$ cat src/rtl/tournament_predictor.sv
// Tournament branch predictor: bimodal + gshare tables with a per-PC chooser,
// combinational fetch-time prediction and single-cycle training from resolution.
module tournament_predictor #(
  parameter int IDX_BITS = 6,
  parameter int GHR_BITS = 6
) (
  input  logic                clk,
  input  logic                rst_n,
  input  logic                fetch_valid,
  input  logic [31:0]         fetch_pc,
  output logic                predict1,
  output logic                predict2,
  output logic                pprediction,
  output logic [IDX_BITS-1:0] fetch_gidx,
  input  logic                upd_valid,
  input  logic [31:0]         upd_pc,
  input  logic [IDX_BITS-1:0] upd_gidx,
  input  logic                upd_taken,
  input  logic                taken1,
  input  logic                taken2,
  input  logic                upd_true,
  output logic [31:0]         branch_cnt,
  output logic [31:0]         correct_cnt
);

  localparam int ENTRIES = 1 << IDX_BITS;

  logic [1:0]          bim_q [ENTRIES];
  logic [1:0]          gsh_q [ENTRIES];
  logic [1:0]          cho_q [ENTRIES];
  logic [GHR_BITS-1:0] ghr_q, ghr_d;
  logic [31:0]         branch_cnt_q, branch_cnt_d;
  logic [31:0]         correct_cnt_q, correct_cnt_d;
  logic [1:0]          bim_d, gsh_d, cho_d;

  logic [IDX_BITS-1:0] fetch_pidx, upd_pidx, gidx;

  function automatic logic [1:0] ctr_next(input logic [1:0] c, input logic inc, input logic dec);
    if (inc && c != 2'b11) return c + 2'b01;
    if (dec && c != 2'b00) return c - 2'b01;
    return c;
  endfunction

  assign fetch_pidx = fetch_pc[IDX_BITS+1:2];
  assign upd_pidx   = upd_pc[IDX_BITS+1:2];
  assign gidx       = fetch_pidx ^ IDX_BITS'(ghr_q);

  always_comb begin
    predict1    = fetch_valid & bim_q[fetch_pidx][1];
    predict2    = fetch_valid & gsh_q[gidx][1];
    pprediction = cho_q[fetch_pidx][1] ? predict2 : predict1;
    fetch_gidx  = gidx;
  end

  // Next values for the single entry of each table touched by this update.
  always_comb begin
    bim_d         = ctr_next(bim_q[upd_pidx], upd_taken, ~upd_taken);
    gsh_d         = ctr_next(gsh_q[upd_gidx], upd_taken, ~upd_taken);
    cho_d         = ctr_next(cho_q[upd_pidx], taken2 & ~taken1, taken1 & ~taken2);
    ghr_d         = {ghr_q[GHR_BITS-2:0], upd_taken};
    branch_cnt_d  = branch_cnt_q + 32'd1;
    correct_cnt_d = correct_cnt_q + {31'd0, upd_true};
  end

  always_ff @(posedge clk or negedge rst_n) begin
    if (!rst_n) begin
      for (int i = 0; i < ENTRIES; i++) begin
        bim_q[i] <= 2'b01;
        gsh_q[i] <= 2'b01;
        cho_q[i] <= 2'b01;
      end
      ghr_q         <= '0;
      branch_cnt_q  <= '0;
      correct_cnt_q <= '0;
    end else if (upd_valid) begin
      bim_q[upd_pidx] <= bim_d;
      gsh_q[upd_gidx] <= gsh_d;
      cho_q[upd_pidx] <= cho_d;
      ghr_q           <= ghr_d;
      branch_cnt_q    <= branch_cnt_d;
      correct_cnt_q   <= correct_cnt_d;
    end
  end

  assign branch_cnt  = branch_cnt_q;
  assign correct_cnt = correct_cnt_q;

  logic unused_pc_bits;
  assign unused_pc_bits = ^{fetch_pc[31:IDX_BITS+2], fetch_pc[1:0],
                            upd_pc[31:IDX_BITS+2], upd_pc[1:0]};

endmodule

$ cat config.mk
export PLATFORM = asap7
export DESIGN_NAME = tournament_predictor
export DESIGN_NICKNAME = d
export VERILOG_FILES = /design/src/rtl/tournament_predictor.sv
export SDC_FILE = /design/constraint.sdc
export NUM_CORES = 1
export LEC_CHECK = 0
export BUFFER_PORTS_ARGS = -buffer_cell BUFx4_ASAP7_75t_R
export CELL_PAD_IN_SITES_DETAIL_PLACEMENT = 1
export CELL_PAD_IN_SITES_GLOBAL_PLACEMENT = 1
export CORE_MARGIN = 1
export CORE_UTILIZATION = 50
export CORNER = WC
export DETAILED_ROUTE_END_ITERATION = 10
export GPL_ROUTABILITY_DRIVEN = 0
export MAX_ROUTING_LAYER = M5
export PLACE_DENSITY = 0.89
export SYNTH_ARGS = -nofsm -noshare
export SYNTH_HDL_FRONTEND = slang
export SYNTH_SLANG_ARGS = --single-unit
$ cat constraint.sdc
# times in ps, capacitances in fF
create_clock -name clk -period 709 [get_ports clk]
set_input_delay 70.9 -clock clk [delete_from_list [all_inputs] [get_ports clk]]
set_output_delay 70.9 -clock clk [all_outputs]
set_load 0.5 [all_outputs]
==> results of run 1 <==
## kinds of logic (layout without fill, tap and decap cells)
group / count (synthesis) / in the layout / share of synthesized area
AOI/OAI and AO/OA: 1052 / 1052 / 0.264
xor gates and xnor gates: 60 / 60 / 0.0238
adders and majority gates: 4 / 4 / 0.00130
buffers and inverters: 519 / 602 / 0.0735
DFF: 454 / 454 / 0.426
other: 1 / 454 / 0.000108
and+or+nand+nor: 964 / 964 / 0.211
## state kept, by name, summed over array words and instances, names as in the netlist
register and count:
cho_q 128, ghr_q 6, bim_q 128, gsh_q 128, branch_cnt 32, correct_cnt 32
## worst max-delay path by stage
stage                  startpoint  cells after the start             end
CTS                      ghr_q[0]                     11     pprediction
global route             ghr_q[0]                     10     pprediction
floorplan           branch_cnt[3]                      8  branch_cnt[26]
detailed placement      upd_pc[4]                     11       cho_q[74]
global placement        upd_pc[4]                     11       cho_q[74]
finish                   ghr_q[0]                     10     pprediction
## placed cells by master (no fill, tap or decap), types with 6 or more instances in the layout
cell	count
NAND2x1	534
DFFASRHQNx1	454
TIEHIx1	454
AO21x1	396
OA21x2	358
INVx1	289
OA211x2	246
AND2x2	108
OR3x1	103
NOR2x1	97
BUFx4	93
BUFx2	87
XNOR2x2	55
AND3x1	54
BUFx6f	42
BUFx3	28
OR4x1	27
BUFx16f	26
OR2x2	20
AO32x1	14
OR5x1	13
OAI21x1	11
BUFx5	9
AOI21x1	6
## final cells by class
cell class | count | share of cell area
repair buffers | 257 | 0.0570
well taps | 263 | 0.0169
clock inverters | 12 | 0.00396
flip-flops and latches | 454 | 0.380
multi-input cells | 2080 | 0.447
clock buffers | 40 | 0.0230
inverters | 293 | 0.0285
tie cells | 454 | 0.0438
## metrics by stage
stage / utilization / hold slack, ps
global placement: 0.545 / 82.6
floorplan: - / 28.1
CTS: 0.562 / 2.93
global route: 0.562 / 5.22
detailed placement: 0.545 / 84.5
finish: 0.562 / 10.7
## power groups by stage
stage	clock, mW	combinational [mW]	sequential, mW
after global routing	0.494	0.636	0.770
final	0.475	0.610	0.763
after CTS	0.476	0.605	0.763
after floorplan	0	0.480	0.760
after detailed placement	0	0.594	0.772
after global placement	0	0.584	0.770
## worst min-delay path, stage by stage
cell and delay [ps]:
BUFx2 19, BUFx2 24, BUFx12 37, BUFx6f 53
## per-layer routing
| metal | share of wire | vias to the layer above | global-route usage |
|---|---|---|---|
| M7 | 0 | - | - |
| M6 | 0 | 0 | - |
| M5 | 0.020 | 0 | 0.0178 |
| M4 | 0.14 | 214 | 0.0289 |
| M3 | 0.51 | 2284 | 0.292 |
| M2 | 0.33 | 17700 | 0.319 |
| M1 | - | 10900 | - |
## repair_timing
item / in CTS / in global routing
endpoints found under the hold margin: 38 / 0
pin swaps: 7 / 5
cloned: 4 / 0
endpoints found under the setup margin: 2 / 2
setup buffers: 10 / 0
hold buffers: 5 / 0
==> summary.log, run 1 <==
[detailed_routing] post-detailed-route DRC marker count 0
[timing] maximum clock frequency 1320 MHz
[placed_design] area of placed instances 439 sq um
[synth] sequential share of the synthesized area 0.426
[global_routing] GRT overflow 0
[die] floorplan die width 30.4 um
[placed_design] count of input and output buffers 98
[synth] most numerous cell types in the synthesized netlist 534 x NAND2x1, 454 x DFFASRHQNx1, 396 x AO21x1, 358 x OA21x2, 293 x INVx1
[timing] actual transition at the worst max-transition pin 217 ps
[clock_tree] clock root cell BUFx8
[synth] most used flip-flop cell after synthesis DFFASRHQNx1
[die] I/O pins 151
[setup_path] type of origin of the critical path flip-flop
[pwr] cell-internal power 1.25 mW
[synth] Synth Warn # 1
[detailed_routing] post-detailed-route count of antenna-violating nets 0
[pwr] switching power of the nets 595 uW
[placed_design] DPL Wire Length 7230 um
[timing] shortest clock period the worst path allows after layout 759 ps
[cells_and_area] multi-input gate area in the final layout 202 sq um
[die] total number of placement rows 105
[timing] clock skew 21.7 ps
[detailed_routing] Detail Route M4 WL 1440 um
[pwr] logic gate share of total power 0.330
[global_routing] maximum number of pins on one net before global-route repair 53
[setup_path] setup slack of the most critical reg-to-reg path 45 ps
[timing] number of setup violations in the final report 2
[synth] syn_area_per_cell 0.132 sq um
[detailed_routing] Initial DRC Count 843
[clock_tree] H-tree lvl count 1
[setup_path] start-to-end type of the worst setup path flip-flop to output pin
[setup_path] CP max FO 7
[setup_path] cells along the critical path XOR2x2 -> BUFx3 -> BUFx2 -> OA211x2 -> OR3x1 -> AO221x1 -> OA21x2 -> AO21x1 -> OA21x2 -> BUFx6f
[setup_path] slowest CP cell DFFASRHQNx1
[synth] largest area contributor in the synthesized netlist DFFASRHQNx1
[detailed_routing] wire length on M3 5440 um
[detailed_routing] length of routed wiring on M2 3560 um
[synth] number of different library cells in the post-synthesis netlist 35
[detailed_routing] Final Routed Wirelength 10600 um
[cells_and_area] Ant. Diodes 0
[pwr] Reg power frac 0.413
[cells_and_area] area delta synth->final 12.0%
[cells_and_area] post-layout net count 3646
[synth] Synth area leaders DFFASRHQNx1 43%, NAND2x1 12%, OA21x2 9.0%
[synth] synthesized instance count 3054
[placed_design] placed insts 3782
[synth] Post-synth ARST share 1.00
[pwr] proportion of power drawn by the clock network 0.257
[timing] Max-Slew Margin vs Limit 0.323
[die] die span in y 30.4 um
[clock_tree] number of buffers on the longest clock path 3
[pwr] power per cell area 4080 nW/um^2
[setup_path] count of buffering cells on the critical path with inverters included 3
[setup_path] data arrival time of the worst path 688 ps
[global_routing] via count of the first global-routing pass 28400
[die] Core Region 805 sq um
[pwr] fraction of power spent switching nets 0.322
[global_routing] global-route wire length before repair 16000 um
[setup_path] Worst setup EP type output pin
[setup_path] Worst path most repeated cell OA21x2
[synth] Synth Register Bits 454
[die] Die ar. 926 sq um
[cells_and_area] fraction of final layout cells sized beyond drive strength 1 0.310
[synth] most frequently used cell type in the post-synthesis netlist NAND2x1
[placed_design] worst slack at placement 13.5 ps
[timing] post-route setup TNS -89.8 ps
[detailed_routing] total via count in the routed design 31000
[timing] count of final hold-check violations 0
[detailed_routing] count of TritonRoute iterations in the first routing pass 5
[setup_path] endpoint of the worst-slack reg-to-reg timing path branch_cnt[26]
[global_routing] global router's overall resource usage 0.176
[detailed_routing] DR WL/cell 2.76 um
[job] count of max-cap constraint violations 0
[status] run status finished, violations left
[synth] summed instance area of the synthesized netlist 404 sq um
[cells_and_area] number of non-filler instances in the completed layout 3853
[clock_tree] worst-skew pair later-pin latency 150 ps
[pwr] peak supply drop 2.09 mV
[status] failing checks setup timing
[setup_path] Critical Path RT 638 ps
[timing] Max Transition Viols Final 0
[timing] final clock period utilization by the worst path 1.07
[timing] final worst-path setup slack -50.0 ps
[cells_and_area] final design area excluding fillers 453 sq um
[cells_and_area] Filler cells 5790
[cells_and_area] register area 172 sq um
[pwr] PnR Total Power 1.85 mW
[detailed_routing] vias per std cell 8.06
[synth] share of the synthesized area in the top cell type 0.426
[timing] setup repair after global routing missed its margin true
[setup_path] start of the worst register-to-register path branch_cnt[2]
[clock_tree] number of clock sinks seen by CTS 454
[setup_path] Top delay family on crit path compound AO/OA/AOI/OAI gates
[setup_path] FF-to-FF path depth 8
[min_path] worst min-delay path class input pin to async pin
[pwr] static leakage 4340 nW
[clock_tree] CTS tree built
[setup_path] Worst path max stage delay 98 ps
[die] starting density of the core 0.502
[clock_tree] register clock-pin slew on the reported worst setup and hold paths 25 ps
[clock_tree] number of buffers inserted during clock tree synthesis 28
No activity file was read; power rests on OpenSTA's default activity.
==> inputs of run 2 (changes only) <==
PLACE_DENSITY = 0.87   (was 0.89)
SETUP_SLACK_MARGIN = 50.0   (was unset)
==> run 2 against run 1 <==
The run still ends with setup timing unresolved. Wire length is 0.14% higher. Combinational power is 2% higher. Register-to-register slack better by 23 ps. Cell area is 0.41% higher. Core utilization is 0.23 points higher. Non-clock buffer count is 33 higher. Sequential share of layout area is 0.16 points lower. Sequential cell count stayed put. Die area stayed put. Critical endpoint unchanged. Highest routed layer unchanged.
==> summary.log, run 2 (synthesized netlist as in run 1, its figures left out) <==
[status] run status finished, violations left
[status] failing checks setup timing
[detailed_routing] post-detailed-route DRC marker count 0 [unchanged]
[setup_path] Worst path max stage delay 99 ps [about the same]
[pwr] peak supply drop 2.16 mV [+3.3%]
[timing] Max-Slew Margin vs Limit 0.144 [-0.178]
[timing] worst hold slack 15.3 ps [+4.62 ps]
[placed_design] DPL Wire Length 7290 um [+0.76%]
[setup_path] setup slack of the most critical reg-to-reg path 68 ps [+23 ps]
[detailed_routing] DR WL/cell 2.74 um [-0.68%]
[global_routing] GRT overflow 0 [unchanged]
[timing] shortest clock period the worst path allows after layout 766 ps [+7.38 ps]
[timing] maximum clock frequency 1300 MHz [-0.96%]
[placed_design] count of input and output buffers 98 [unchanged]
[setup_path] first element of the critical path ghr_q[0]
[timing] count of final hold-check violations 0 [unchanged]
[cells_and_area] final design area excluding fillers 455 sq um [+0.41%]
[detailed_routing] total via count in the routed design 31000 [-0.074%]
[global_routing] global router's overall resource usage 0.176 [about the same]
[clock_tree] number of clock sinks seen by CTS 454 [unchanged]
[detailed_routing] post-detailed-route count of antenna-violating nets 0 [unchanged]
[placed_design] area of placed instances 439 sq um [+0.11%]
[detailed_routing] count of TritonRoute iterations in the first routing pass 6 [+1]
[job] count of max-cap constraint violations 0 [unchanged]
[timing] post-route setup TNS -111 ps [-21.4 ps]
[timing] final worst-path setup slack -57.4 ps [-7.38 ps]
[die] Core Region 805 sq um [unchanged]
[die] I/O pins 151 [unchanged]
[timing] number of setup violations in the final report 2 [unchanged]
[setup_path] worst setup path endpoint pprediction
[clock_tree] number of buffers inserted during clock tree synthesis 28 [unchanged]
[timing] clock skew 19.6 ps [-2.10 ps]
[detailed_routing] Initial DRC Count 969 [+15%]
[timing] setup repair after global routing missed its margin true
[cells_and_area] commonest cells after routing, fill and taps aside 533 x NAND2x1, 454 x DFFASRHQNx1, 454 x TIEHIx1
[global_routing] via count of the first global-routing pass 28300 [-0.41%]
[setup_path] start of the worst register-to-register path correct_cnt[6]
[cells_and_area] area delta synth->final 12.5%
[cells_and_area] leading registers by flop count bim_q: 128 flops, cho_q: 128 flops, gsh_q: 128 flops
[global_routing] maximum number of pins on one net before global-route repair 65 [+23%]
[setup_path] data arrival time of the worst path 695 ps [+7 ps]
[die] floorplan die width 30.4 um [unchanged]
[pwr] power per cell area 4080 nW/um^2 [about the same]
[setup_path] Critical Path RT 638 ps [about the same]
[clock_tree] number of buffers on the longest clock path 3 [unchanged]
[clock_tree] worst-skew pair later-pin latency 150 ps [about the same]
[setup_path] cells along the critical path XOR2x2 -> INVx4 -> BUFx4f -> AND2x2 -> AO21x1 -> OAI22x1 -> OR4x1 -> AND4x1 -> AO21x2 -> OA21x2 -> BUFx6f
[cells_and_area] post-layout net count 3679 [+0.91%]
[pwr] static leakage 4390 nW [+1.2%]
[timing] final clock period utilization by the worst path 1.08 [+0.0104]
[die] total number of placement rows 105 [unchanged]
[cells_and_area] fraction of final layout cells sized beyond drive strength 1 0.317 [+0.00637]
[setup_path] CP max FO 9 [+2]
[detailed_routing] vias per std cell 7.98 [-0.90%]
[clock_tree] H-tree lvl count 1 [unchanged]
[die] die span in y 30.4 um [unchanged]
[setup_path] Worst setup EP type output pin
[setup_path] FF-to-FF path depth 7 [-1]
[global_routing] global-route wire length before repair 16000 um [about the same]
[min_path] worst min-delay path class input pin to flip-flop
[clock_tree] CTS tree built
[timing] actual transition at the worst max-transition pin 274 ps [+57.1 ps]
[setup_path] slowest CP cell DFFASRHQNx1
[clock_tree] register clock-pin slew on the reported worst setup and hold paths 24 ps [-2 ps]
[die] Die ar. 926 sq um [unchanged]
[timing] Max Transition Viols Final 0 [unchanged]
[setup_path] start-to-end type of the worst setup path flip-flop to output pin
[cells_and_area] commonest non-fill, non-tap cell in the layout NAND2x1
[cells_and_area] Ant. Diodes 0 [unchanged]
[setup_path] type of origin of the critical path flip-flop
[detailed_routing] Final Routed Wirelength 10700 um [+0.14%]
[die] starting density of the core 0.502 [unchanged]
[clock_tree] clock root cell BUFx8
[setup_path] endpoint of the worst-slack reg-to-reg timing path correct_cnt[29]
## run 2: cell types whose count changed in the layout (fill, tap and decap cells not counted), sizes merged
cell and delta:
BUF +38, CKINVDC -3, INV -3
## run 2: layout make-up
| type | instances | area (sq um) |
|---|---|---|
| inverter | 293 | 12.9 |
| multi-input combinational | 2080 | 202 |
| tap | 263 | 7.67 |
| sequential | 454 | 172 |
| clock buffer | 45 | 11.1 |
| fill | 5845 | 351 |
| clock inverter | 6 | 0.510 |
| timing repair buffer | 290 | 28.1 |
| tie | 454 | 19.9 |
## run 2: how the worst min path moves through the flow
stage	startpoint	end	slack (ps)	cells past startpoint
finish	upd_taken	ghr_q[0]	15	3
global route	upd_taken	ghr_q[0]	5	3
CTS	upd_taken	ghr_q[0]	7	3
detailed placement	rst_n	correct_cnt[31]	87	1
global placement	rst_n	correct_cnt[31]	88	1
floorplan	rst_n	bim_q[0]	28	0
## run 2: power by group
| group | switching (mW) | total, mW | internal [mW] |
|---|---|---|---|
| logic | 0.287 | 0.622 | 0.332 |
| clock network | 0.214 | 0.473 | 0.259 |
| registers | 0.0839 | 0.759 | 0.674 |
## run 2: critical path, delay by kind of cell (launching register included)
family                 cells  cell delay, ps
AO/OA/AOI/OAI              4             144
XOR/XNOR                   1              89
buffers and inverters      3             102
flip-flops                 1              99
AND/OR/NAND/NOR            3             110
## run 2: metrics by stage
step | utilization | power (mW) | std cells | worst slack (ps)
final | 0.565 | 1.85 | 3885 | -57.4
after global routing | 0.565 | 1.91 | 3885 | -72.1
after CTS | 0.564 | 1.85 | 3876 | -62.4
after detailed placement | 0.545 | 1.37 | 3791 | 6.93
after global placement | 0.545 | 1.36 | 3791 | 8.17
after floorplan | - | 1.24 | 3507 | 50.4
## run 2: repair_timing
item / in CTS / in global routing
hold buffers: 5 / 0
setup endpoints to repair: 3 / 5
pin swaps: 11 / 8
setup buffers: 25 / 9
endpoints found under the hold margin: 55 / 0
gates cloned: 4 / 0
## run 2: metal layers
metal,vias to the layer above,track usage,wire [um]
M7,-,-,0
M6,0,-,0
M5,0,0.0152,184
M4,200,0.0228,1330
M3,2177,0.293,5490
M2,17700,0.326,3660
M1,10900,-,-
==> inputs of run 3 (changes only) <==
PLACE_DENSITY = unset   (was 0.87)
PLACE_DENSITY_LB_ADDON = 0.1   (was unset)
==> run 3 against run 2 <==
The run still ends with setup timing unresolved. Combinational power about the same. Die area unchanged. First-iteration DRC count decreased by 26%. Sequential power about the same. Critical path depth decreased by 2. Highest routed layer unchanged. Critical endpoint unchanged.
==> summary.log, run 3 (synthesized netlist as in run 1, its figures left out) <==
[status] run status finished, violations left
[status] failing checks setup timing
[pwr] static leakage 4390 nW [about the same]
[setup_path] type of origin of the critical path flip-flop
[die] Core Region 805 sq um [unchanged]
[setup_path] first element of the critical path ghr_q[1]
[clock_tree] number of buffers inserted during clock tree synthesis 28 [unchanged]
[cells_and_area] fraction of final layout cells sized beyond drive strength 1 0.317 [about the same]
[setup_path] start of the worst register-to-register path branch_cnt[10]
[timing] Max Transition Viols Final 0 [unchanged]
[clock_tree] number of buffers on the longest clock path 3 [unchanged]
[cells_and_area] area delta synth->final 12.5% [about the same]
[cells_and_area] number of non-filler instances in the completed layout 3884 [-0.026%]
[die] die span in y 30.4 um [unchanged]
[cells_and_area] post-layout net count 3677 [-0.054%]
[job] count of max-cap constraint violations 0 [unchanged]
[detailed_routing] Final Routed Wirelength 10900 um [+2.3%]
[clock_tree] register clock-pin slew on the reported worst setup and hold paths 26 ps [+2 ps]
[timing] final clock period utilization by the worst path 1.09 [+0.00618]
[die] Die ar. 926 sq um [unchanged]
[timing] shortest clock period the worst path allows after layout 771 ps [+4.38 ps]
[pwr] power per cell area 4060 nW/um^2 [-0.40%]
[die] I/O pins 151 [unchanged]
[timing] maximum clock frequency 1300 MHz [-0.57%]
[timing] final worst-path setup slack -61.7 ps [-4.38 ps]
[clock_tree] number of clock sinks seen by CTS 454 [unchanged]
[cells_and_area] commonest non-fill, non-tap cell in the layout NAND2x1
[detailed_routing] vias per std cell 7.94 [-0.60%]
[die] total number of placement rows 105 [unchanged]
[placed_design] placed insts 3780 [-0.29%]
[setup_path] Worst setup EP type output pin
[setup_path] data arrival time of the worst path 700 ps [+4 ps]
[timing] setup repair after global routing missed its margin true
[detailed_routing] post-detailed-route DRC marker count 0 [unchanged]
[pwr] peak supply drop 2.21 mV [+2.3%]
[placed_design] worst slack at placement 15.8 ps [+8.90 ps]
[timing] Max-Slew Margin vs Limit 0.173 [+0.0284]
[global_routing] global-route wire length before repair 16400 um [+2.6%]
[clock_tree] CTS tree built
[placed_design] count of input and output buffers 98 [unchanged]
[cells_and_area] Filler cells 5806 [-0.67%]
[detailed_routing] total via count in the routed design 30800 [-0.63%]
[detailed_routing] DR WL/cell 2.81 um [+2.3%]
[global_routing] maximum number of pins on one net before global-route repair 65 [unchanged]
[global_routing] GRT overflow 0 [unchanged]
[cells_and_area] Ant. Diodes 0 [unchanged]
[clock_tree] clock root cell BUFx8
[die] starting density of the core 0.502 [unchanged]
[clock_tree] worst-skew pair later-pin latency 150 ps [about the same]
[cells_and_area] leading registers by flop count bim_q: 128 flops, cho_q: 128 flops, gsh_q: 128 flops
[timing] number of setup violations in the final report 2 [unchanged]
[setup_path] start-to-end type of the worst setup path flip-flop to output pin
[die] floorplan die width 30.4 um [unchanged]
[setup_path] CP max FO 8 [-1]
[global_routing] via count of the first global-routing pass 28400 [+0.37%]
[clock_tree] H-tree lvl count 1 [unchanged]
[cells_and_area] multi-input gate area in the final layout 203 sq um [about the same]
[detailed_routing] post-detailed-route count of antenna-violating nets 0 [unchanged]
[setup_path] setup slack of the most critical reg-to-reg path 66 ps [-2 ps]
[cells_and_area] commonest cells after routing, fill and taps aside 534 x NAND2x1, 454 x DFFASRHQNx1, 454 x TIEHIx1
[setup_path] Critical Path RT 638 ps [about the same]
[timing] worst hold slack 0.813 ps [-14.5 ps]
[global_routing] global router's overall resource usage 0.181 [+0.00480]
[detailed_routing] Initial DRC Count 721 [-26%]
[pwr] PnR Total Power 1.85 mW [-0.39%]
[cells_and_area] register area 172 sq um [unchanged]
[placed_design] DPL Wire Length 7430 um [+1.9%]
[timing] actual transition at the worst max-transition pin 265 ps [-9.10 ps]
[min_path] worst min-delay path class input pin to async pin
[timing] clock skew 20.1 ps [+0.448 ps]
[timing] count of final hold-check violations 0 [unchanged]
[detailed_routing] count of TritonRoute iterations in the first routing pass 4 [-2]
[setup_path] FF-to-FF path depth 8 [+1]
[run 3: changes by cell type in the layout (fill, tap and decap cells not counted), sizes merged]
cell / delta
INV: +8
BUF: -10
CKINVDC: +1
[run 3: cell type report]
class | instances | share of cell area
inverter | 293 | 0.0283
timing repair buffer | 288 | 0.0621
clock inverter | 15 | 0.00359
tie | 454 | 0.0437
sequential | 454 | 0.378
multi-input combinational | 2080 | 0.445
clock buffer | 37 | 0.0217
tap | 263 | 0.0169
[run 3: through the flow]
stage	utilization	TNS [ps]	cell area (sq um)
finish	0.565	-93.5	455
global route	0.565	-134	455
CTS	0.563	-94.8	453
detailed placement	0.545	0	439
global placement	0.545	0	439
floorplan	-	0	424
[run 3: critical path: stages (launching register included)]
cell and delay, ps:
DFFASRHQNx1 98, XOR2x2 67, BUFx2 55, NAND2x1 57, OA211x2 70, AO221x1 46, OA21x2 29, AO21x2 50
OA21x2 47, BUFx6f 28
[run 3: power breakdown]
part	total, mW	switching (mW)	leakage [nW]	internal (mW)
Clock	0.466	0.226	235	0.239
Combinational	0.625	0.289	3010	0.333
Sequential	0.757	0.0815	1150	0.674
[run 3: layer usage]
metal / part of all wire / GRT usage / wire length [um]
M2: 0.34 / 0.310 / 3710
M3: 0.55 / 0.321 / 5960
M4: 0.092 / 0.0192 / 1000
M5: 0.022 / 0.0192 / 239
M6: 0 / - / 0
M7: 0 / - / 0
[run 3: path summary, 6_finish.rpt]
path                                  end
max in group asynchronous  branch_cnt[11]
max reg2reg                branch_cnt[26]
max                           pprediction
min in group clk                 ghr_q[0]
min reg2reg                      ghr_q[3]
min                             cho_q[43]
[run 3: repair_timing]
item                                    4_1_cts  5_1_grt
gates cloned                                  2        0
endpoints found under the setup margin        4        4
setup buffers                                26       20
pin swaps                                     3        9
hold endpoints to repair                     50        0
hold buffers                                  4        0
